### src/rtl/msg_char_feeder.sv
// Buffers keyboard characters in a circular FIFO and feeds them one at a time to a CharSender.
// Optional inter-character idle gap is compiled in with FEEDER_CHAR_GAP_EN.
module msg_char_feeder #(
    parameter int unsigned DEPTH      = 16,
    parameter int unsigned GAP_CYCLES = 8
) (
    input  logic                     cclk,
    input  logic                     rstb,
    input  logic                     wr_en,
    input  logic [7:0]               wr_char,
    input  logic                     start,
    input  logic                     done_reading,
    output logic                     send_ena,
    output logic [7:0]               char,
    output logic                     full,
    output logic                     empty,
    output logic [$clog2(DEPTH):0]   count,
    output logic                     busy,
    output logic                     msg_done
);

    localparam int unsigned AW = $clog2(DEPTH);
    localparam int unsigned CW = AW + 1;

    if (DEPTH < 2 || DEPTH > 256 || (DEPTH & (DEPTH - 1)) != 0 ||
        GAP_CYCLES < 1 || GAP_CYCLES > 255) begin : g_param_check
        $error("msg_char_feeder: DEPTH or GAP_CYCLES out of range");
    end

`ifdef FEEDER_CHAR_GAP_EN
    typedef enum logic [1:0] {StIdle, StLoad, StSend, StGap} state_e;
    logic [7:0] gap_q, gap_d;
`else
    typedef enum logic [1:0] {StIdle, StLoad, StSend} state_e;
`endif

    state_e          state_q, state_d;
    logic [7:0]      mem_q [DEPTH];
    logic [AW-1:0]   wr_ptr_q, rd_ptr_q;
    logic [CW-1:0]   count_q, count_d;
    logic [7:0]      char_q, char_d;
    logic            send_ena_q, send_ena_d;
    logic            msg_done_q, msg_done_d;
    logic            push, pop;

    assign full     = (count_q == CW'(DEPTH));
    assign empty    = (count_q == '0);
    assign count    = count_q;
    assign char     = char_q;
    assign send_ena = send_ena_q;
    assign msg_done = msg_done_q;
    assign busy     = (state_q != StIdle);

    // A write against a full FIFO is dropped even if a pop frees a slot on the same edge.
    assign push = wr_en && !full;

    always_comb begin
        state_d    = state_q;
        char_d     = char_q;
        send_ena_d = 1'b0;
        msg_done_d = 1'b0;
        pop        = 1'b0;
`ifdef FEEDER_CHAR_GAP_EN
        gap_d      = gap_q;
`endif
        case (state_q)
            StIdle: begin
                if (start && !empty) begin
                    state_d = StLoad;
                end
            end
            StLoad: begin
                pop     = 1'b1;
                char_d  = mem_q[rd_ptr_q];
                state_d = StSend;
            end
            StSend: begin
                send_ena_d = 1'b1;
                // The consumer only acknowledges a character it has actually seen offered.
                if (send_ena_q && done_reading) begin
                    send_ena_d = 1'b0;
                    if (count_q == '0) begin
                        state_d    = StIdle;
                        msg_done_d = 1'b1;
                    end else begin
`ifdef FEEDER_CHAR_GAP_EN
                        state_d = StGap;
                        gap_d   = 8'(GAP_CYCLES - 1);
`else
                        state_d = StLoad;
`endif
                    end
                end
            end
`ifdef FEEDER_CHAR_GAP_EN
            StGap: begin
                if (gap_q == '0) begin
                    state_d = StLoad;
                end else begin
                    gap_d = gap_q - 8'd1;
                end
            end
`endif
            default: state_d = StIdle;
        endcase
    end

    always_comb begin
        count_d = count_q;
        if (push && !pop) begin
            count_d = count_q + CW'(1);
        end else if (!push && pop) begin
            count_d = count_q - CW'(1);
        end
    end

    always_ff @(posedge cclk or negedge rstb) begin
        if (!rstb) begin
            state_q    <= StIdle;
            wr_ptr_q   <= '0;
            rd_ptr_q   <= '0;
            count_q    <= '0;
            char_q     <= 8'h00;
            send_ena_q <= 1'b0;
            msg_done_q <= 1'b0;
`ifdef FEEDER_CHAR_GAP_EN
            gap_q      <= '0;
`endif
        end else begin
            state_q    <= state_d;
            count_q    <= count_d;
            char_q     <= char_d;
            send_ena_q <= send_ena_d;
            msg_done_q <= msg_done_d;
`ifdef FEEDER_CHAR_GAP_EN
            gap_q      <= gap_d;
`endif
            if (push) begin
                wr_ptr_q <= wr_ptr_q + AW'(1);
            end
            if (pop) begin
                rd_ptr_q <= rd_ptr_q + AW'(1);
            end
        end
    end

    // Storage needs no reset: an entry is only read after it has been written.
    always_ff @(posedge cclk) begin
        if (push) begin
            mem_q[wr_ptr_q] <= wr_char;
        end
    end

endmodule

### config.mk
export PLATFORM = ihp-sg13g2
export DESIGN_NAME = msg_char_feeder
export DESIGN_NICKNAME = d
export VERILOG_FILES = /design/src/rtl/msg_char_feeder.sv
export SDC_FILE = /design/constraint.sdc
export NUM_CORES = 1
export LEC_CHECK = 0
export BUFFER_PORTS_ARGS = -buffer_cell sg13g2_buf_2
export CORE_ASPECT_RATIO = 0.5
export CORE_MARGIN = 25
export CORE_UTILIZATION = 45
export DETAILED_ROUTE_END_ITERATION = 8
export GPL_ROUTABILITY_DRIVEN = 0
export GPL_TIMING_DRIVEN = 0
export HOLD_SLACK_MARGIN = 0.06
export SYNTH_ARGS = -nofsm -noshare
export SYNTH_HDL_FRONTEND = slang
export SYNTH_SLANG_ARGS = --single-unit
### constraint.sdc
create_clock -name cclk -period 1.3 [get_ports cclk]
set_input_delay 0.26 -clock cclk [delete_from_list [all_inputs] [get_ports cclk]]
set_output_delay 0.26 -clock cclk [all_outputs]
set_load 0.02 [all_outputs]
### ihp-sg13g2_excerpts/config.mk
# Some lines of ihp-sg13g2/config.mk
# The design's config.mk overrides what is set with ?=.
export DONT_USE_CELLS += \
sg13g2_lgcp_1 \
sg13g2_sighold \
sg13g2_slgcp_1 \
sg13g2_dfrbp_2
export IO_PLACER_V ?= Metal2
export IO_PLACER_H ?= Metal3
export MIN_ROUTING_LAYER    ?= Metal2
export MAX_ROUTING_LAYER    ?= Metal5
### ihp-sg13g2_excerpts/tech.lef
# Some lines of ihp-sg13g2/lef/sg13g2_tech.lef
LAYER Metal2
  TYPE ROUTING ;
  DIRECTION VERTICAL ;
  PITCH 0.48 ;
  WIDTH 0.20 ;
END Metal2
LAYER Metal3
  TYPE ROUTING ;
  DIRECTION HORIZONTAL ;
  PITCH 0.42 ;
  WIDTH 0.20 ;
END Metal3
LAYER Metal4
  TYPE ROUTING ;
  DIRECTION VERTICAL ;
  PITCH 0.48 ;
  WIDTH 0.20 ;
END Metal4
LAYER Metal5
  TYPE ROUTING ;
  DIRECTION HORIZONTAL ;
  PITCH 0.42 ;
  WIDTH 0.20 ;
END Metal5
# Some lines of ihp-sg13g2/lef/sg13g2_stdcell.lef
SITE CoreSite
  CLASS CORE ;
  SIZE 0.48 BY 3.78 ;
END CoreSite
### ihp-sg13g2_excerpts/setRC.tcl
# Some lines of ihp-sg13g2/setRC.tcl
# kohm/um and pF/um, for estimates until the routed wires are extracted.
set_layer_rc -layer Metal2 -resistance 2.53519E-03 -capacitance 1.69121E-04
set_layer_rc -layer Metal3 -resistance 1.54329E-03 -capacitance 1.82832E-04
set_layer_rc -layer Metal4 -resistance 6.31424E-04 -capacitance 1.66454E-04
set_layer_rc -layer Metal5 -resistance 6.84051E-04 -capacitance 8.57431E-05
set_wire_rc -signal -resistance 2.07259E-03 -capacitance 1.73072E-04
set_wire_rc -clock -resistance 2.48603E-03 -capacitance 1.44812E-04
### ihp-sg13g2_excerpts/cells.lib
/* An excerpt, not the whole library; the values are those that the flow read. It holds, for a
   selection of cell families, the type with the most total area after synthesis (run 1). Some cells
   of the worst setup path after layout (run 1) are included. Delay tables are given for some arcs
   of that path, cut to the rows and columns near its slews and loads. The other tables are samples,
   cut to their first index points. Everything else is left out. */
/* ihp-sg13g2/lib/sg13g2_stdcell_typ_1p20V_25C.lib */
library (sg13g2_stdcell_typ_1p20V_25C) {
  delay_model : table_lookup;
  capacitive_load_unit (1,pf);
  leakage_power_unit : "1pW";
  time_unit : "1ns";
  voltage_unit : "1V";
  nom_temperature : 25;
  nom_voltage : 1.2;
  operating_conditions (sg13g2_stdcell_typ_1p20V_25C) {
    process : 1;
    temperature : 25;
    voltage : 1.2;
  }
  lu_table_template (TIMING_DELAY_7x7ds1) {
    variable_1 : input_net_transition;
    variable_2 : total_output_net_capacitance;
  }
  power_lut_template (passive_POWER_7x1ds1) {
    variable_1 : input_transition_time;
  }
  cell (sg13g2_and2_1) {
    area : 9.072;
    pin (X) {
      direction : "output";
      function : "(A*B)";
      max_capacitance : 0.3;
      timing () {
        related_pin : "B";
        timing_sense : positive_unate;
        timing_type : combinational;
        cell_rise (TIMING_DELAY_7x7ds1) {
          index_1 ("0.0186, 0.0966, 0.174");
          index_2 ("0.001, 0.0234");
          values ( \
            "0.0708644, 0.139707", \
            "0.101782, 0.171414", \
            "0.12286, 0.19369" \
          );
        }
      }
    }
    pin (A) {
      direction : "input";
      capacitance : 0.00254256;
    }
    pin (B) {
      direction : "input";
      capacitance : 0.00253612;
    }
  }
  cell (sg13g2_buf_1) {
    area : 7.2576;
    pin (X) {
      direction : "output";
      function : "A";
      max_capacitance : 0.3;
      timing () {
        related_pin : "A";
        timing_sense : positive_unate;
        timing_type : combinational;
        cell_rise (TIMING_DELAY_7x7ds1) {
          index_1 ("0.0966, 0.174, 0.3294, 0.6408");
          index_2 ("0.001, 0.0234");
          values ( \
            "0.0829743, 0.149228", \
            "0.103788, 0.170779", \
            "0.132908, 0.202704", \
            "0.172056, 0.249008" \
          );
        }
      }
    }
    pin (A) {
      direction : "input";
      capacitance : 0.00226339;
    }
  }
  cell (sg13g2_buf_8) {
    area : 23.5872;
    cell_leakage_power : 692.69;
    pin (X) {
      direction : "output";
      function : "A";
      max_capacitance : 2.4;
      timing () {
        related_pin : "A";
        timing_sense : positive_unate;
        timing_type : combinational;
        cell_rise (TIMING_DELAY_7x7ds1) {
          index_1 ("0.0186, 0.0966");
          index_2 ("0.001, 0.1872, 0.312");
          values ( \
            "0.0558704, 0.128711, 0.172578", \
            "0.0936785, 0.167695, 0.211413" \
          );
        }
      }
    }
    pin (A) {
      direction : "input";
      capacitance : 0.00856578;
    }
  }
  cell (sg13g2_dfrbpq_1) {
    area : 48.9888;
    cell_leakage_power : 510.516;
    pin (Q) {
      direction : "output";
      function : "IQ";
      max_capacitance : 0.3;
    }
    pin (CLK) {
      direction : "input";
      capacitance : 0.00276968;
      internal_power () {
        rise_power (passive_POWER_7x1ds1) {
          index_1 ("0.0186, 0.0966");
          values ( \
            "0.0110468, 0.0106605" \
          );
        }
      }
    }
    pin (D) {
      direction : "input";
      capacitance : 0.00141962;
    }
    pin (RESET_B) {
      direction : "input";
      capacitance : 0.00508666;
    }
    ff (IQ,IQN) {
      clear : "RESET_B'";
      clocked_on : "CLK";
      next_state : "D";
    }
  }
  cell (sg13g2_dfrbpq_2) {
    area : 50.8032;
    pin (Q) {
      direction : "output";
      function : "IQ";
      max_capacitance : 0.6;
      timing () {
        related_pin : "CLK";
        timing_sense : non_unate;
        timing_type : rising_edge;
        cell_fall (TIMING_DELAY_7x7ds1) {
          index_1 ("0.0186, 0.0966, 0.174");
          index_2 ("0.001, 0.0468");
          values ( \
            "0.166796, 0.229169", \
            "0.204373, 0.266674", \
            "0.229688, 0.291984" \
          );
        }
      }
    }
    pin (CLK) {
      direction : "input";
      capacitance : 0.00277906;
    }
    pin (D) {
      direction : "input";
      capacitance : 0.00142328;
    }
    pin (RESET_B) {
      direction : "input";
      capacitance : 0.00513072;
    }
    ff (IQ,IQN) {
      clear : "RESET_B'";
      clocked_on : "CLK";
      next_state : "D";
    }
  }
  cell (sg13g2_mux2_1) {
    area : 18.144;
    cell_leakage_power : 246.339;
    pin (X) {
      direction : "output";
      function : "(!S*A0)+(S*A1)";
      max_capacitance : 0.3;
    }
    pin (A0) {
      direction : "input";
      capacitance : 0.00278055;
    }
    pin (A1) {
      direction : "input";
      capacitance : 0.00288461;
    }
    pin (S) {
      direction : "input";
      capacitance : 0.00505031;
    }
  }
  cell (sg13g2_nor4_2) {
    area : 21.7728;
    pin (Y) {
      direction : "output";
      function : "!(A+B+C+D)";
      max_capacitance : 0.6;
      timing () {
        related_pin : "A";
        timing_sense : negative_unate;
        timing_type : combinational;
        cell_rise (TIMING_DELAY_7x7ds1) {
          index_1 ("0.0186, 0.0966, 0.174");
          index_2 ("0.001, 0.0468, 0.078");
          values ( \
            "0.111204, 0.386114, 0.570494", \
            "0.13666, 0.41212, 0.597162", \
            "0.153314, 0.431654, 0.616906" \
          );
        }
      }
    }
    pin (A) {
      direction : "input";
      capacitance : 0.00575888;
    }
    pin (B) {
      direction : "input";
      capacitance : 0.00571716;
    }
    pin (C) {
      direction : "input";
      capacitance : 0.00567206;
    }
    pin (D) {
      direction : "input";
      capacitance : 0.00553397;
    }
  }
}
# Word-level counts from Yosys, hierarchy flattened
# Memories as Yosys holds them, arrays and structs flattened. A register that Yosys moved wholly into a read port is not among the register bits.
# Cells that the tools add are included.
dict set report totals {
  mem_count 1
  input_bits 13
  ramBits 128
  register_bits 17
  out_inout_bits 18
  elab_cells 45
}
dict set report classes {
  reduce_logical 15
  n_mux 14
  eq_ne 5
  addsub 4
}
# name depth width read_ports rd_clocked_by_memory_dff wr line
set mem_list {}
lappend mem_list {mem_q 16 8 1 1 1 38} ;# logic [7:0] mem_q [DEPTH];
# operator count
set ops {}
lappend ops {{two-way mux 5 bit} 2}
lappend ops {{two-way mux 1 bit} 9}
lappend ops {{adder 4 x 1 -> 4 bit, second input constant} 2}
lappend ops {{one-hot mux 2 bit (3 select lines)} 1}
lappend ops {{adder 5 x 1 -> 5 bit, second input constant} 1}
lappend ops {{== test 5 bit, second input constant} 1}
lappend ops {{logical AND 1 bit} 5}
lappend ops {{zero test 1 bit} 5}
lappend ops {{zero test 5 bit} 1}
lappend ops {{subtractor 5 x 1 -> 5 bit, second input constant} 1}
lappend ops {{two-way mux 2 bit} 2}
lappend ops {{!= test 2 bit, second input constant} 2}
lappend ops {{nonzero test 2 bit} 2}
lappend ops {{== test 2 x 1 -> 1 bit, second input constant} 1}
lappend ops {{== test 2 bit, second input constant} 1}
lappend ops {{zero test 2 bit} 1}
lappend ops {{AND reduction 2 bit} 1}

# Longest topological paths before layout
# Gate-level depths: netlist (run 1).
dict set report depth {
  depth_word 7
  ltp_mapped 8
  mapped_depth_nobuf 5
}

# Worst setup path before layout (run 1)
# Ideal clock, no wire load.
dict set report synth_path {
  path_type {register -> register}
  startpoint {register count_q[0] (netlist: count[0])}
  endpoint {memory mem_q[11][0]}
  arrival_time_ns 1.113
  setup_ns 0.122
  path_stages_with_launch 9
  slack_ns 0.065
  cell_sequence {dfrbpq_1 -> buf_8 -> nor4_2 -> a21o_2 -> buf_8 -> nor3_2 -> nand2_1 -> buf_8 -> mux2_1}
}
dict set report synth_via {
  elab_chain_cells 5
}
# item line
set synth_rtl {}
lappend synth_rtl {{start: declaration} 40} ;# logic [CW-1:0] count_q, count_d;
lappend synth_rtl {{start signal: assignment} 131} ;# count_q <= count_d;
lappend synth_rtl {{== test 5 bit} 46} ;# assign full = (count_q == CW'(DEPTH));
lappend synth_rtl {{zero test 1 bit} 55} ;# assign push = wr_en && !full;
lappend synth_rtl {{logical AND 1 bit} 55}
lappend synth_rtl {{two-way mux 1 bit} 149} ;# if (push) begin
lappend synth_rtl {{two-way mux 1 bit (not written as such)} 150} ;# mem_q[wr_ptr_q] <= wr_char;
lappend synth_rtl {{end: declaration} 38}
# Every way passes these cells.

# Final worst setup path (run 1)
dict set report layout_path {
  startpoint {register count_q[1] (netlist: count[1])}
  endpoint {output port full}
}
dict set report layout_via {
  elab_chain_cells 1
}
# item line
set layout_rtl {}
lappend layout_rtl {{== test 5 bit} 46}
lappend layout_rtl {{end: declaration} 15} ;# output logic full,
# Every way passes these cells.

# Cells and area after synthesis (run 1), for the excerpt's cell types
# cell count total_area_um2
set synth_cells_by_type {}
lappend synth_cells_by_type {dfrbpq_1 153 7495.3}
lappend synth_cells_by_type {mux2_1 150 2721.6}
lappend synth_cells_by_type {buf_8 13 306.6}
lappend synth_cells_by_type {buf_1 20 145.2}
lappend synth_cells_by_type {and2_1 6 54.4}
lappend synth_cells_by_type {nor4_2 1 21.8}
lappend synth_cells_by_type {{other types (26)} 168 2447.6}
lappend synth_cells_by_type {{all cells} 511 13192.5}

# Worst setup path after layout (run 1), arc by arc
# Loads are pin plus wire capacitance. Wire resistance can move a delay away from a plain table lookup.
dict set report layout_path_start {
  path_type {register -> output}
  launch_clk_at_ns 0.3676
}
# cell pins edge_in_out wire_delay_in_ns input_transition_ns output_load_pF cell_delay_ns
set layout_path_arcs {}
lappend layout_path_arcs {dfrbpq_2 CLK->Q rise->fall 0.0000 0.0273 0.0110 0.1846}
lappend layout_path_arcs {nor4_2 A->Y fall->rise 0.0001 0.0304 0.0144 0.1957}
lappend layout_path_arcs {buf_1 A->X rise->rise 0.0001 0.1754 0.0054 0.1173}
lappend layout_path_arcs {and2_1 B->X rise->rise 0.0001 0.0370 0.0090 0.1028}
lappend layout_path_arcs {buf_8 A->X rise->rise 0.0000 0.0486 0.0226 0.0788}
dict set report layout_path_end {
  arrival_time_ns 1.0474
  required_ns 1.0400
  slack_ns -0.0074
}

==> results of run 1 <==
-- stage by stage --
step | hold WS (ns) | setup TNS, ns
2_1_floorplan | 0.262 | 0
3_3_place_gp | 0.286 | -1.97
3_5_place_dp | 0.296 | -4.00
4_1_cts | 0.0825 | 0
5_1_grt | 0.0881 | -0.752
6_report | 0.101 | -0.00742
-- state kept, by name, summed over array words and instances (netlist names) --
signal	count
send_ena	1
mem_q	128
rd_ptr_q	4
state_q	2
wr_ptr_q	4
count	5
msg_done	1
char	8
-- cell type report --
type	instances	share of cell area [%]
buffer	50	4.08
multi-input combinational	298	30.5
tie	128	5.66
clock inverter	7	0.232
clock buffer	49	9.17
inverter	5	0.177
sequential	153	45.8
timing repair buffer	74	4.37
-- final timing paths --
check,endpoint,slack (ns)
hold reg to reg,char[7],0.30
setup / recovery,full,-0.007
hold / removal,state_q[0],0.10
min in group asynchronous,char[3],0.25
max in group asynchronous,char[7],0.68
setup reg to reg,mem_q[2][5],0.02
-- cells in the mapped netlist, drive strengths merged --
cell type	instances	share of area, %
and3	1	0.096
nor2b	9	0.62
xnor2	11	1.2
mux4	28	8.1
or2	6	0.41
and2	6	0.41
tiehi	1	0.055
a21oi	18	1.3
a21o	1	0.11
a221oi	1	0.11
dfrbpq	153	57
o21ai	5	0.34
or3	2	0.22
nand3	5	0.34
nand2b	15	1.0
nand4	5	0.41
nand2	18	0.99
nor4	3	0.33
nor3	4	0.44
mux2	150	21
xor2	1	0.11
a22oi	1	0.082
nor2	8	0.44
inv	5	0.22
buf	54	5.2
-- where the power goes --
part           total [mW]  switching [mW]  internal, mW
clock                5.26            1.60          3.66
combinational        5.76            2.28          3.48
sequential           10.3           0.806          9.47
-- cell families (layout without fill, tap and decap cells) --
kind of cell,count (synthesis),count (layout),synth area share [%]
muxes,178,178,28.7
DFF,153,153,56.8
and+or+nand+nor,82,82,5.75
buffers and inverters,59,185,5.42
AOI/OAI and AO/OA,26,26,1.93
xor gates and xnor gates,12,12,1.32
other,1,128,0.0550
-- routing by layer --
metal   up-vias  GRT usage [%]  wire length (µm)
Metal1     2344              -                 -
Metal3       44           11.1             11400
Metal5        -              0                 0
Metal4        0         0.0353               290
Metal2     2015           15.4             12300
-- repair_timing --
item	CTS	global route
setup buffers	18	10
endpoints found under the setup margin	108	118
pin swaps	5	8
gates resized for setup	32	22
-- worst max-delay path, cell delays in order, from the launching register on --
cell and delay, ns:
sg13g2_dfrbpq_2 0.18, sg13g2_nor4_2 0.20, sg13g2_buf_1 0.12, sg13g2_and2_1 0.10, sg13g2_buf_8 0.08
==> impl_metrics.xml, run 1 <==
<?xml version="1.0" encoding="UTF-8"?>
<metrics>
  <group name="placement">
    <metric name="post_placement_cell_count" unit="">685</metric>
    <metric name="io_buffer_count" unit="">22</metric>
    <metric name="post_dp_cell_area" unit="mm²">0.0145</metric>
    <metric name="pre_cts_ws" unit="ns">-0.377</metric>
    <metric name="dp_hpwl" unit="mm">16.4</metric>
  </group>
  <group name="pwr">
    <metric name="power.density_cell_area" unit="mW/mm²">1300</metric>
    <metric name="power.total" unit="mW">21.3</metric>
    <metric name="ir_worst_vdd" unit="mV">12.4</metric>
    <metric name="power.static_leakage" unit="nW">878</metric>
  </group>
  <group name="timing">
    <metric name="grt_setup_unrepaired" unit="">true</metric>
    <metric name="drv_fanout" unit="">1</metric>
    <metric name="worst_clock_skew" unit="ns">0.00495</metric>
    <metric name="slew_viol_final" unit="">0</metric>
    <metric name="timing_worst_slew_pin_value" unit="ns">0.295</metric>
    <metric name="slew_headroom" unit="%">88.2</metric>
    <metric name="worst_setup_slack_final" unit="ns">-0.00742</metric>
    <metric name="finalHoldViolCount" unit="">0</metric>
    <metric name="final.period_utilization" unit="%">101</metric>
    <metric name="setup_viol_count_final" unit="">1</metric>
    <metric name="post-route-min-period" unit="ns">1.31</metric>
    <metric name="clock.fmax" unit="GHz">0.765</metric>
  </group>
  <group name="synth">
    <metric name="seq_area_frac_synth" unit="%">56.8</metric>
    <metric name="mappedNetlistArea" unit="mm²">0.0132</metric>
    <metric name="post_synth_num_cell_types" unit="">32</metric>
    <metric name="synth-warning-count" unit="">1</metric>
    <metric name="postSynthCellCount" unit="">511</metric>
    <metric name="synth_seq_cells" unit="">153</metric>
    <metric name="syn_area_per_cell" unit="µm²">25.8</metric>
  </group>
  <group name="cells_and_area">
    <metric name="layout_commonest_cell" unit="">sg13g2_mux2_1</metric>
    <metric name="final_core_utilization" unit="%">58.0</metric>
    <metric name="layout_common_cells" unit="">sg13g2_mux2_1, sg13g2_dfrbpq_1, sg13g2_tiehi</metric>
    <metric name="fin_nets" unit="">772</metric>
    <metric name="antennaDiodeCount" unit="">0</metric>
    <metric name="areaGrowthSynthToFinish" unit="%">24.3</metric>
    <metric name="final-instance-count-excl-fill" unit="">764</metric>
    <metric name="multiInputGateArea" unit="mm²">0.00501</metric>
    <metric name="postLayoutCellArea" unit="mm²">0.0164</metric>
    <metric name="drive_gt1_share" unit="%">19.2</metric>
    <metric name="filler_cell_count" unit="">1372</metric>
    <metric name="final-seq-area" unit="mm²">0.00751</metric>
  </group>
  <group name="route">
    <metric name="iter_0_drt_violations" unit="">190</metric>
    <metric name="route.antenna.remaining_nets" unit="">0</metric>
    <metric name="routed_wl" unit="mm">24.0</metric>
    <metric name="vias_after_detailed_routing" unit="">4403</metric>
    <metric name="drtPass1Iterations" unit="">4</metric>
    <metric name="wire_per_inst" unit="µm">31.4</metric>
    <metric name="vias_per_cell" unit="">5.76</metric>
    <metric name="post-route-drc-count" unit="">0</metric>
  </group>
  <group name="setup_path">
    <metric name="worst-endpoint-arrival" unit="ns">1.05</metric>
    <metric name="critPathCaptureType" unit="">primary output</metric>
    <metric name="critical_path.startpoint_type" unit="">flip-flop</metric>
    <metric name="timing.setup.critical_path_class" unit="">reg2out</metric>
    <metric name="maximum_net_fanout_on_the_critical_path" unit="">4</metric>
    <metric name="crit_path_start" unit="">count[1]</metric>
    <metric name="worstReg2RegStart" unit="">count[3]</metric>
    <metric name="timing.reg2reg.worst_path_depth" unit="">7</metric>
    <metric name="timing.critical_path.required" unit="ns">1.04</metric>
  </group>
  <group name="worst_hold_path">
    <metric name="timing.hold.worst_path_depth" unit="">3</metric>
    <metric name="worst_hold_path_type" unit="">in2reg</metric>
    <metric name="hold_start" unit="">start</metric>
  </group>
  <group name="cts">
    <metric name="clk_pin_slew_worst_paths" unit="ns">0.03</metric>
    <metric name="cts_tree" unit="">done</metric>
    <metric name="clk_path_buf_depth" unit="">3</metric>
    <metric name="post_cts_hold_buffer_count" unit="">0</metric>
    <metric name="cts-root-buf" unit="">sg13g2_buf_8</metric>
    <metric name="clock_sink_count" unit="">153</metric>
    <metric name="clock_buffers_created_by_tritoncts" unit="">49</metric>
    <metric name="worst_skew_pair.late_latency" unit="ns">0.37</metric>
    <metric name="cts-htree-levels" unit="">5</metric>
  </group>
  <group name="die">
    <metric name="chipWidth" unit="µm">292</metric>
    <metric name="design.core.area" unit="mm²">0.0283</metric>
    <metric name="total_die_area" unit="mm²">0.0500</metric>
    <metric name="cell_row_count" unit="">31</metric>
    <metric name="initial_core_util" unit="%">46.6</metric>
    <metric name="die_height" unit="µm">171</metric>
    <metric name="num_io_pins" unit="">31</metric>
    <metric name="taps" unit="">0</metric>
  </group>
  <group name="global_route">
    <metric name="grt.total_usage" unit="%">6.52</metric>
    <metric name="grt_max_degree" unit="">17</metric>
    <metric name="grt_pass1_vias" unit="">4820</metric>
    <metric name="first_pass_grt_wire_length" unit="mm">36.1</metric>
    <metric name="grt_remaining_overflow" unit="">0</metric>
    <metric name="number_of_antenna_violations_at_the_first_check_in_global_routing" unit="">0</metric>
  </group>
  <group name="outcome">
    <metric name="failed_checks" unit="">max-fanout violations, negative setup slack</metric>
    <metric name="run_status" unit="">complete, but fails checks</metric>
  </group>
  <group name="flow_run">
    <metric name="max-cap-violations" unit="">0</metric>
  </group>
</metrics>
(Power assumes the default switching activity.)
==> run 2, diff against run 1 <==
==> constraint.sdc (replaced) <==
create_clock -name cclk -period 1.7 [get_ports cclk]
set_input_delay 0.34 -clock cclk [delete_from_list [all_inputs] [get_ports cclk]]
set_output_delay 0.34 -clock cclk [all_outputs]
set_load 0.02 [all_outputs]
==> run 2 against run 1 <==
The flow finishes with violations (max-fanout violations). Wire length down 2.1%. Cell count down 3.0%. Die area unchanged. Clock-buffer cell count unchanged. Non-clock buffer count down 23. Highest routed layer is now Metal5.
==> impl_metrics.xml, run 2 (same netlist as run 1, synthesis figures left out) <==
<?xml version="1.0" encoding="UTF-8"?>
<metrics>
  <group name="outcome">
    <metric name="run_status" unit="">complete, but fails checks</metric>
    <metric name="failed_checks" unit="">max-fanout violations</metric>
  </group>
  <group name="cells_and_area">
    <metric name="filler_cell_count" unit="">1409</metric>
    <metric name="fin_nets" unit="">749</metric>
    <metric name="drive_gt1_share" unit="%">15.7</metric>
    <metric name="areaGrowthSynthToFinish" unit="%">21.6</metric>
    <metric name="layout_common_cells" unit="">sg13g2_dfrbpq_1, sg13g2_mux2_1, sg13g2_tiehi</metric>
    <metric name="antennaDiodeCount" unit="">0</metric>
    <metric name="layout_commonest_cell" unit="">sg13g2_dfrbpq_1</metric>
    <metric name="largest_register_ffs" unit="">128</metric>
    <metric name="top_register" unit="">mem_q</metric>
  </group>
  <group name="cts">
    <metric name="worst_skew_pair.late_latency" unit="ns">0.37</metric>
    <metric name="clock_sink_count" unit="">153</metric>
    <metric name="clock_buffers_created_by_tritoncts" unit="">49</metric>
    <metric name="post_cts.repair.setup_buffers" unit="">0</metric>
    <metric name="clk_pin_slew_worst_paths" unit="ns">0.03</metric>
    <metric name="cts_tree" unit="">done</metric>
    <metric name="clk_path_buf_depth" unit="">3</metric>
    <metric name="cts_resized" unit="">0</metric>
    <metric name="cts-htree-levels" unit="">5</metric>
    <metric name="cts-root-buf" unit="">sg13g2_buf_8</metric>
    <metric name="post_cts_hold_buffer_count" unit="">0</metric>
  </group>
  <group name="timing">
    <metric name="clock.fmax" unit="GHz">0.645</metric>
    <metric name="finalHoldViolCount" unit="">0</metric>
    <metric name="fin_hold_ws" unit="ns">0.184</metric>
    <metric name="setup_viol_count_final" unit="">0</metric>
    <metric name="post-route-min-period" unit="ns">1.55</metric>
    <metric name="slew_headroom" unit="%">87.3</metric>
    <metric name="final.period_utilization" unit="%">91.2</metric>
    <metric name="worst_clock_skew" unit="ns">0.00512</metric>
    <metric name="slew_viol_final" unit="">0</metric>
    <metric name="grt_setup_unrepaired" unit="">false</metric>
    <metric name="drv_fanout" unit="">1</metric>
    <metric name="timing_worst_slew_pin_value" unit="ns">0.319</metric>
    <metric name="fin_setup_tns" unit="ns">0</metric>
  </group>
  <group name="pwr">
    <metric name="power.combinational.fraction" unit="%">26.1</metric>
    <metric name="swShare" unit="%">21.8</metric>
    <metric name="clockPowerShare" unit="%">25.1</metric>
    <metric name="power.static_leakage" unit="nW">891</metric>
    <metric name="total_switching_power" unit="mW">3.50</metric>
    <metric name="share_seq_of_total_power" unit="%">48.8</metric>
    <metric name="power.density_cell_area" unit="mW/mm²">998</metric>
    <metric name="ir_worst_vdd" unit="mV">9.49</metric>
    <metric name="internal_power" unit="mW">12.5</metric>
  </group>
  <group name="global_route">
    <metric name="first_pass_grt_wire_length" unit="mm">35.5</metric>
    <metric name="grt_max_degree" unit="">17</metric>
    <metric name="number_of_antenna_violations_at_the_first_check_in_global_routing" unit="">0</metric>
    <metric name="grt_remaining_overflow" unit="">0</metric>
    <metric name="grt.total_usage" unit="%">6.43</metric>
    <metric name="grt_pass1_vias" unit="">4770</metric>
  </group>
  <group name="die">
    <metric name="chipWidth" unit="µm">292</metric>
    <metric name="design.core.area" unit="mm²">0.0283</metric>
    <metric name="num_io_pins" unit="">31</metric>
    <metric name="taps" unit="">0</metric>
    <metric name="cell_row_count" unit="">31</metric>
    <metric name="die_height" unit="µm">171</metric>
    <metric name="initial_core_util" unit="%">46.6</metric>
    <metric name="total_die_area" unit="mm²">0.0500</metric>
  </group>
  <group name="setup_path">
    <metric name="worst-endpoint-arrival" unit="ns">1.79</metric>
    <metric name="maximum_net_fanout_on_the_critical_path" unit="">8</metric>
    <metric name="critical_path.cell_chain" unit="">buf_2, buf_2, buf_1, mux4_1, nand2_1, a21oi_1, a21oi_1, a21oi_1</metric>
    <metric name="timing.critical_path.required" unit="ns">1.93</metric>
    <metric name="worst_path_largest_cell_delay" unit="ns">0.31</metric>
    <metric name="critPathCaptureType" unit="">flip-flop</metric>
    <metric name="critical_path.startpoint_type" unit="">flip-flop</metric>
    <metric name="timing.setup.critical_path_class" unit="">reg2reg</metric>
    <metric name="critical-path-slowest-cell" unit="">sg13g2_mux4_1</metric>
    <metric name="reg2reg_setup_slack" unit="ns">0.15</metric>
    <metric name="most_prevalent_standard_cell_on_the_critical_path" unit="">sg13g2_a21oi_1</metric>
  </group>
  <group name="placement">
    <metric name="dp_hpwl" unit="mm">16.4</metric>
    <metric name="io_buffer_count" unit="">22</metric>
  </group>
  <group name="flow_run">
    <metric name="max-cap-violations" unit="">0</metric>
  </group>
  <group name="route">
    <metric name="post-route-drc-count" unit="">0</metric>
    <metric name="route.antenna.remaining_nets" unit="">0</metric>
    <metric name="wl_metal2" unit="mm">11.9</metric>
    <metric name="vias_per_cell" unit="">5.81</metric>
    <metric name="drtPass1Iterations" unit="">6</metric>
    <metric name="wire_per_inst" unit="µm">31.7</metric>
    <metric name="iter_0_drt_violations" unit="">150</metric>
    <metric name="routed_wl" unit="mm">23.5</metric>
    <metric name="vias_after_detailed_routing" unit="">4303</metric>
    <metric name="wl_metal4" unit="µm">259</metric>
    <metric name="metal3RoutedLength" unit="mm">11.3</metric>
  </group>
  <group name="worst_hold_path">
    <metric name="worst_hold_path_type" unit="">in2reg</metric>
  </group>
</metrics>
==> run 2: cell types whose count changed in the layout (fill, tap and decap cells not counted), sizes merged <==
cell	before	now
buf	173	150
==> run 2: metrics by stage <==
step                total power, mW  cells  setup slack [ns]  utilization, %  area, µm²
floorplan                      10.9    638             0.465               -      14100
global placement               11.9    660             0.263            50.6      14300
detailed placement             12.0    685            0.0229            51.2      14500
CTS                            16.1    741           0.00766            56.7      16000
global route                   16.7    741           0.00738            56.7      16000
finish                         16.0    741             0.149            56.7      16000
==> run 2: critical path: cells and delay by family, from the launching register on <==
family	cells	cell delay, ns
buffers and inverters	3	0.54
AND/OR/NAND/NOR	1	0.05
AO/OA/AOI/OAI	3	0.34
flip-flops	1	0.17
multiplexers	1	0.31
==> run 2: per-layer routing <==
metal / up-vias / global-route usage [%] / share of wire, %
Metal5: - / 0 / 0.060
Metal4: 2 / 0.0353 / 1.1
Metal1: 2301 / - / -
Metal2: 1958 / 15.0 / 51
Metal3: 42 / 11.1 / 48
==> run 2: power by group through the flow <==
stage	registers, mW	logic [mW]	clock network, mW
floorplan	7.74	3.19	0
global placement	7.82	4.09	0
detailed placement	7.85	4.18	0
CTS	7.82	4.22	4.05
global route	7.94	4.53	4.23
finish	7.81	4.18	4.03
==> run 2: cell type report <==
| type | count | area, µm² | share of cell area, % |
|---|---|---|---|
| buffer | 54 | 686 | 4.28 |
| clock buffer | 49 | 1500 | 9.38 |
| clock inverter | 7 | 38.1 | 0.238 |
| inverter | 5 | 29.0 | 0.181 |
| multi-input combinational | 298 | 4980 | 31.0 |
| sequential | 153 | 7500 | 46.7 |
| tie | 128 | 929 | 5.79 |
| timing repair buffer | 47 | 385 | 2.40 |
==> run 2: worst paths after layout <==
check | start | to | depth (start not counted)
worst max-delay path | rd_ptr_q[0] | char[0] | 8
worst min-delay path | start | state_q[0] | 3
worst max register to register | rd_ptr_q[0] | char[0] | 8
worst min register to register | char[7] | char[7] | 2
max in group asynchronous | rstb | char[7] | 3
min in group asynchronous | rstb | char[3] | 2
==> run 3, diff against run 2 <==
--- a/config.mk
+++ b/config.mk
@@ -13,6 +13,7 @@
 export GPL_ROUTABILITY_DRIVEN = 0
 export GPL_TIMING_DRIVEN = 0
 export HOLD_SLACK_MARGIN = 0.06
+export MAX_ROUTING_LAYER = Metal4
 export SYNTH_ARGS = -nofsm -noshare
 export SYNTH_HDL_FRONTEND = slang
 export SYNTH_SLANG_ARGS = --single-unit
==> run 3 against run 2 <==
The flow still finishes with violations (max-fanout violations). Total power barely moved. Global-route usage rose by 2.5 points. Worst setup slack improved by 0.010 ns. Clock skew rose by 0.0047 ns. Non-clock buffer count did not move. Largest power group unchanged. Highest routed layer is now Metal4.
==> impl_metrics.xml, run 3 (same netlist as run 1, synthesis figures left out) <==
<?xml version="1.0" encoding="UTF-8"?>
<metrics>
  <group name="cells_and_area">
    <metric name="final_core_utilization" unit="%">56.7</metric>
    <metric name="drive_gt1_share" unit="%">15.7</metric>
    <metric name="largest_register_ffs" unit="">128</metric>
    <metric name="filler_cell_count" unit="">1409</metric>
    <metric name="final-seq-area" unit="mm²">0.00750</metric>
    <metric name="top_register" unit="">mem_q</metric>
    <metric name="layout_common_cells" unit="">sg13g2_dfrbpq_1, sg13g2_mux2_1, sg13g2_tiehi</metric>
    <metric name="areaGrowthSynthToFinish" unit="%">21.6</metric>
    <metric name="multiInputGateArea" unit="mm²">0.00498</metric>
    <metric name="fin_nets" unit="">749</metric>
    <metric name="layout_commonest_cell" unit="">sg13g2_dfrbpq_1</metric>
    <metric name="antennaDiodeCount" unit="">0</metric>
  </group>
  <group name="global_route">
    <metric name="grt_max_degree" unit="">17</metric>
    <metric name="first_pass_grt_wire_length" unit="mm">35.5</metric>
    <metric name="number_of_antenna_violations_at_the_first_check_in_global_routing" unit="">0</metric>
    <metric name="grt_pass1_vias" unit="">4829</metric>
    <metric name="grt.total_usage" unit="%">8.92</metric>
    <metric name="grt_remaining_overflow" unit="">0</metric>
  </group>
  <group name="outcome">
    <metric name="failed_checks" unit="">max-fanout violations</metric>
    <metric name="run_status" unit="">complete, but fails checks</metric>
  </group>
  <group name="die">
    <metric name="initial_core_util" unit="%">46.6</metric>
    <metric name="num_io_pins" unit="">31</metric>
    <metric name="chipWidth" unit="µm">292</metric>
    <metric name="total_die_area" unit="mm²">0.0500</metric>
    <metric name="cell_row_count" unit="">31</metric>
    <metric name="die_height" unit="µm">171</metric>
    <metric name="taps" unit="">0</metric>
    <metric name="design.core.area" unit="mm²">0.0283</metric>
  </group>
  <group name="route">
    <metric name="vias_after_detailed_routing" unit="">4305</metric>
    <metric name="route.antenna.remaining_nets" unit="">0</metric>
    <metric name="drtPass1Iterations" unit="">4</metric>
    <metric name="iter_0_drt_violations" unit="">177</metric>
    <metric name="wl_metal2" unit="mm">12.0</metric>
    <metric name="wire_per_inst" unit="µm">31.6</metric>
    <metric name="post-route-drc-count" unit="">0</metric>
    <metric name="vias_per_cell" unit="">5.81</metric>
    <metric name="routed_wl" unit="mm">23.4</metric>
    <metric name="metal3RoutedLength" unit="mm">11.3</metric>
    <metric name="wl_metal4" unit="µm">175</metric>
  </group>
  <group name="timing">
    <metric name="timing_worst_slew_pin_value" unit="ns">0.324</metric>
    <metric name="clock.fmax" unit="GHz">0.649</metric>
    <metric name="post-route-min-period" unit="ns">1.54</metric>
    <metric name="slew_viol_final" unit="">0</metric>
    <metric name="final.period_utilization" unit="%">90.6</metric>
    <metric name="slew_headroom" unit="%">87.1</metric>
    <metric name="grt_setup_unrepaired" unit="">false</metric>
    <metric name="setup_viol_count_final" unit="">0</metric>
    <metric name="worst_setup_slack_final" unit="ns">0.159</metric>
    <metric name="finalHoldViolCount" unit="">0</metric>
    <metric name="drv_fanout" unit="">1</metric>
    <metric name="worst_clock_skew" unit="ns">0.00979</metric>
    <metric name="fin_setup_tns" unit="ns">0</metric>
  </group>
  <group name="cts">
    <metric name="clock_buffers_created_by_tritoncts" unit="">49</metric>
    <metric name="clk_path_buf_depth" unit="">3</metric>
    <metric name="clock_sink_count" unit="">153</metric>
    <metric name="cts-htree-levels" unit="">5</metric>
    <metric name="clk_pin_slew_worst_paths" unit="ns">0.03</metric>
    <metric name="cts_tree" unit="">done</metric>
    <metric name="post_cts_hold_buffer_count" unit="">0</metric>
    <metric name="post_cts.repair.setup_buffers" unit="">0</metric>
    <metric name="cts_resized" unit="">0</metric>
    <metric name="cts-root-buf" unit="">sg13g2_buf_8</metric>
    <metric name="worst_skew_pair.late_latency" unit="ns">0.37</metric>
  </group>
  <group name="pwr">
    <metric name="power.density_cell_area" unit="mW/mm²">998</metric>
    <metric name="ir_worst_vdd" unit="mV">9.51</metric>
    <metric name="power.static_leakage" unit="nW">891</metric>
  </group>
  <group name="setup_path">
    <metric name="critPathCaptureType" unit="">flip-flop</metric>
    <metric name="worst-endpoint-arrival" unit="ns">1.77</metric>
    <metric name="timing.critical_path.required" unit="ns">1.93</metric>
    <metric name="maximum_net_fanout_on_the_critical_path" unit="">8</metric>
    <metric name="reg2reg_setup_slack" unit="ns">0.16</metric>
    <metric name="timing.setup.critical_path_class" unit="">reg2reg</metric>
    <metric name="critical_path.startpoint_type" unit="">flip-flop</metric>
  </group>
  <group name="placement">
    <metric name="dp_hpwl" unit="mm">16.4</metric>
    <metric name="pre_cts_ws" unit="ns">0.0229</metric>
    <metric name="io_buffer_count" unit="">22</metric>
  </group>
  <group name="worst_hold_path">
    <metric name="worst_hold_path_type" unit="">in2reg</metric>
  </group>
  <group name="flow_run">
    <metric name="max-cap-violations" unit="">0</metric>
  </group>
</metrics>
==> run 3: path summary, 6_finish.rpt <==
kind	startpoint	endpoint	cells past startpoint
setup / recovery	rd_ptr_q[0]	char[0]	8
hold / removal	start	state_q[0]	3
setup reg to reg	rd_ptr_q[0]	char[0]	8
hold reg to reg	char[7]	char[7]	2
max in group asynchronous	rstb	char[4]	3
min in group asynchronous	rstb	char[3]	2
==> run 3: critical path, stage by stage (launching register included) <==
cell	delay (ns)
sg13g2_dfrbpq_1	0.17
sg13g2_buf_2	0.13
sg13g2_buf_2	0.13
sg13g2_buf_1	0.28
sg13g2_mux4_1	0.31
sg13g2_nand2_1	0.05
sg13g2_a21oi_1	0.11
sg13g2_a21oi_1	0.14
sg13g2_a21oi_1	0.08
==> run 3: cell type report <==
| class | instances | share of cell area [%] |
|---|---|---|
| sequential | 153 | 46.7 |
| multi-input combinational | 298 | 31.0 |
| clock buffer | 49 | 9.38 |
| tie | 128 | 5.79 |
| buffer | 54 | 4.28 |
| timing repair buffer | 47 | 2.40 |
| clock inverter | 7 | 0.238 |
| inverter | 5 | 0.181 |
==> run 3: report_power, final <==
part / internal, mW / switching (mW) / total, mW
Clock: 2.80 / 1.22 / 4.02
Combinational: 2.49 / 1.69 / 4.18
Sequential: 7.23 / 0.577 / 7.81
==> run 3: stage by stage <==
stage          cells  hold slack [ns]  cell area (µm²)  total power [mW]
6_report         741            0.179            16000              16.0
5_1_grt          741            0.155            16000              16.7
4_1_cts          741            0.162            16000              16.1
3_5_place_dp     685            0.296            14500              12.0
3_3_place_gp     660            0.286            14300              11.9
2_1_floorplan    638            0.262            14100              10.9
==> run 3: metal layers <==
| layer | track usage [%] | part of all wire, % | vias up |
|---|---|---|---|
| Metal1 | - | - | 2301 |
| Metal2 | 15.0 | 51 | 1972 |
| Metal3 | 11.1 | 48 | 32 |
| Metal4 | 0.0353 | 0.75 | 0 |
| Metal5 | - | 0 | - |
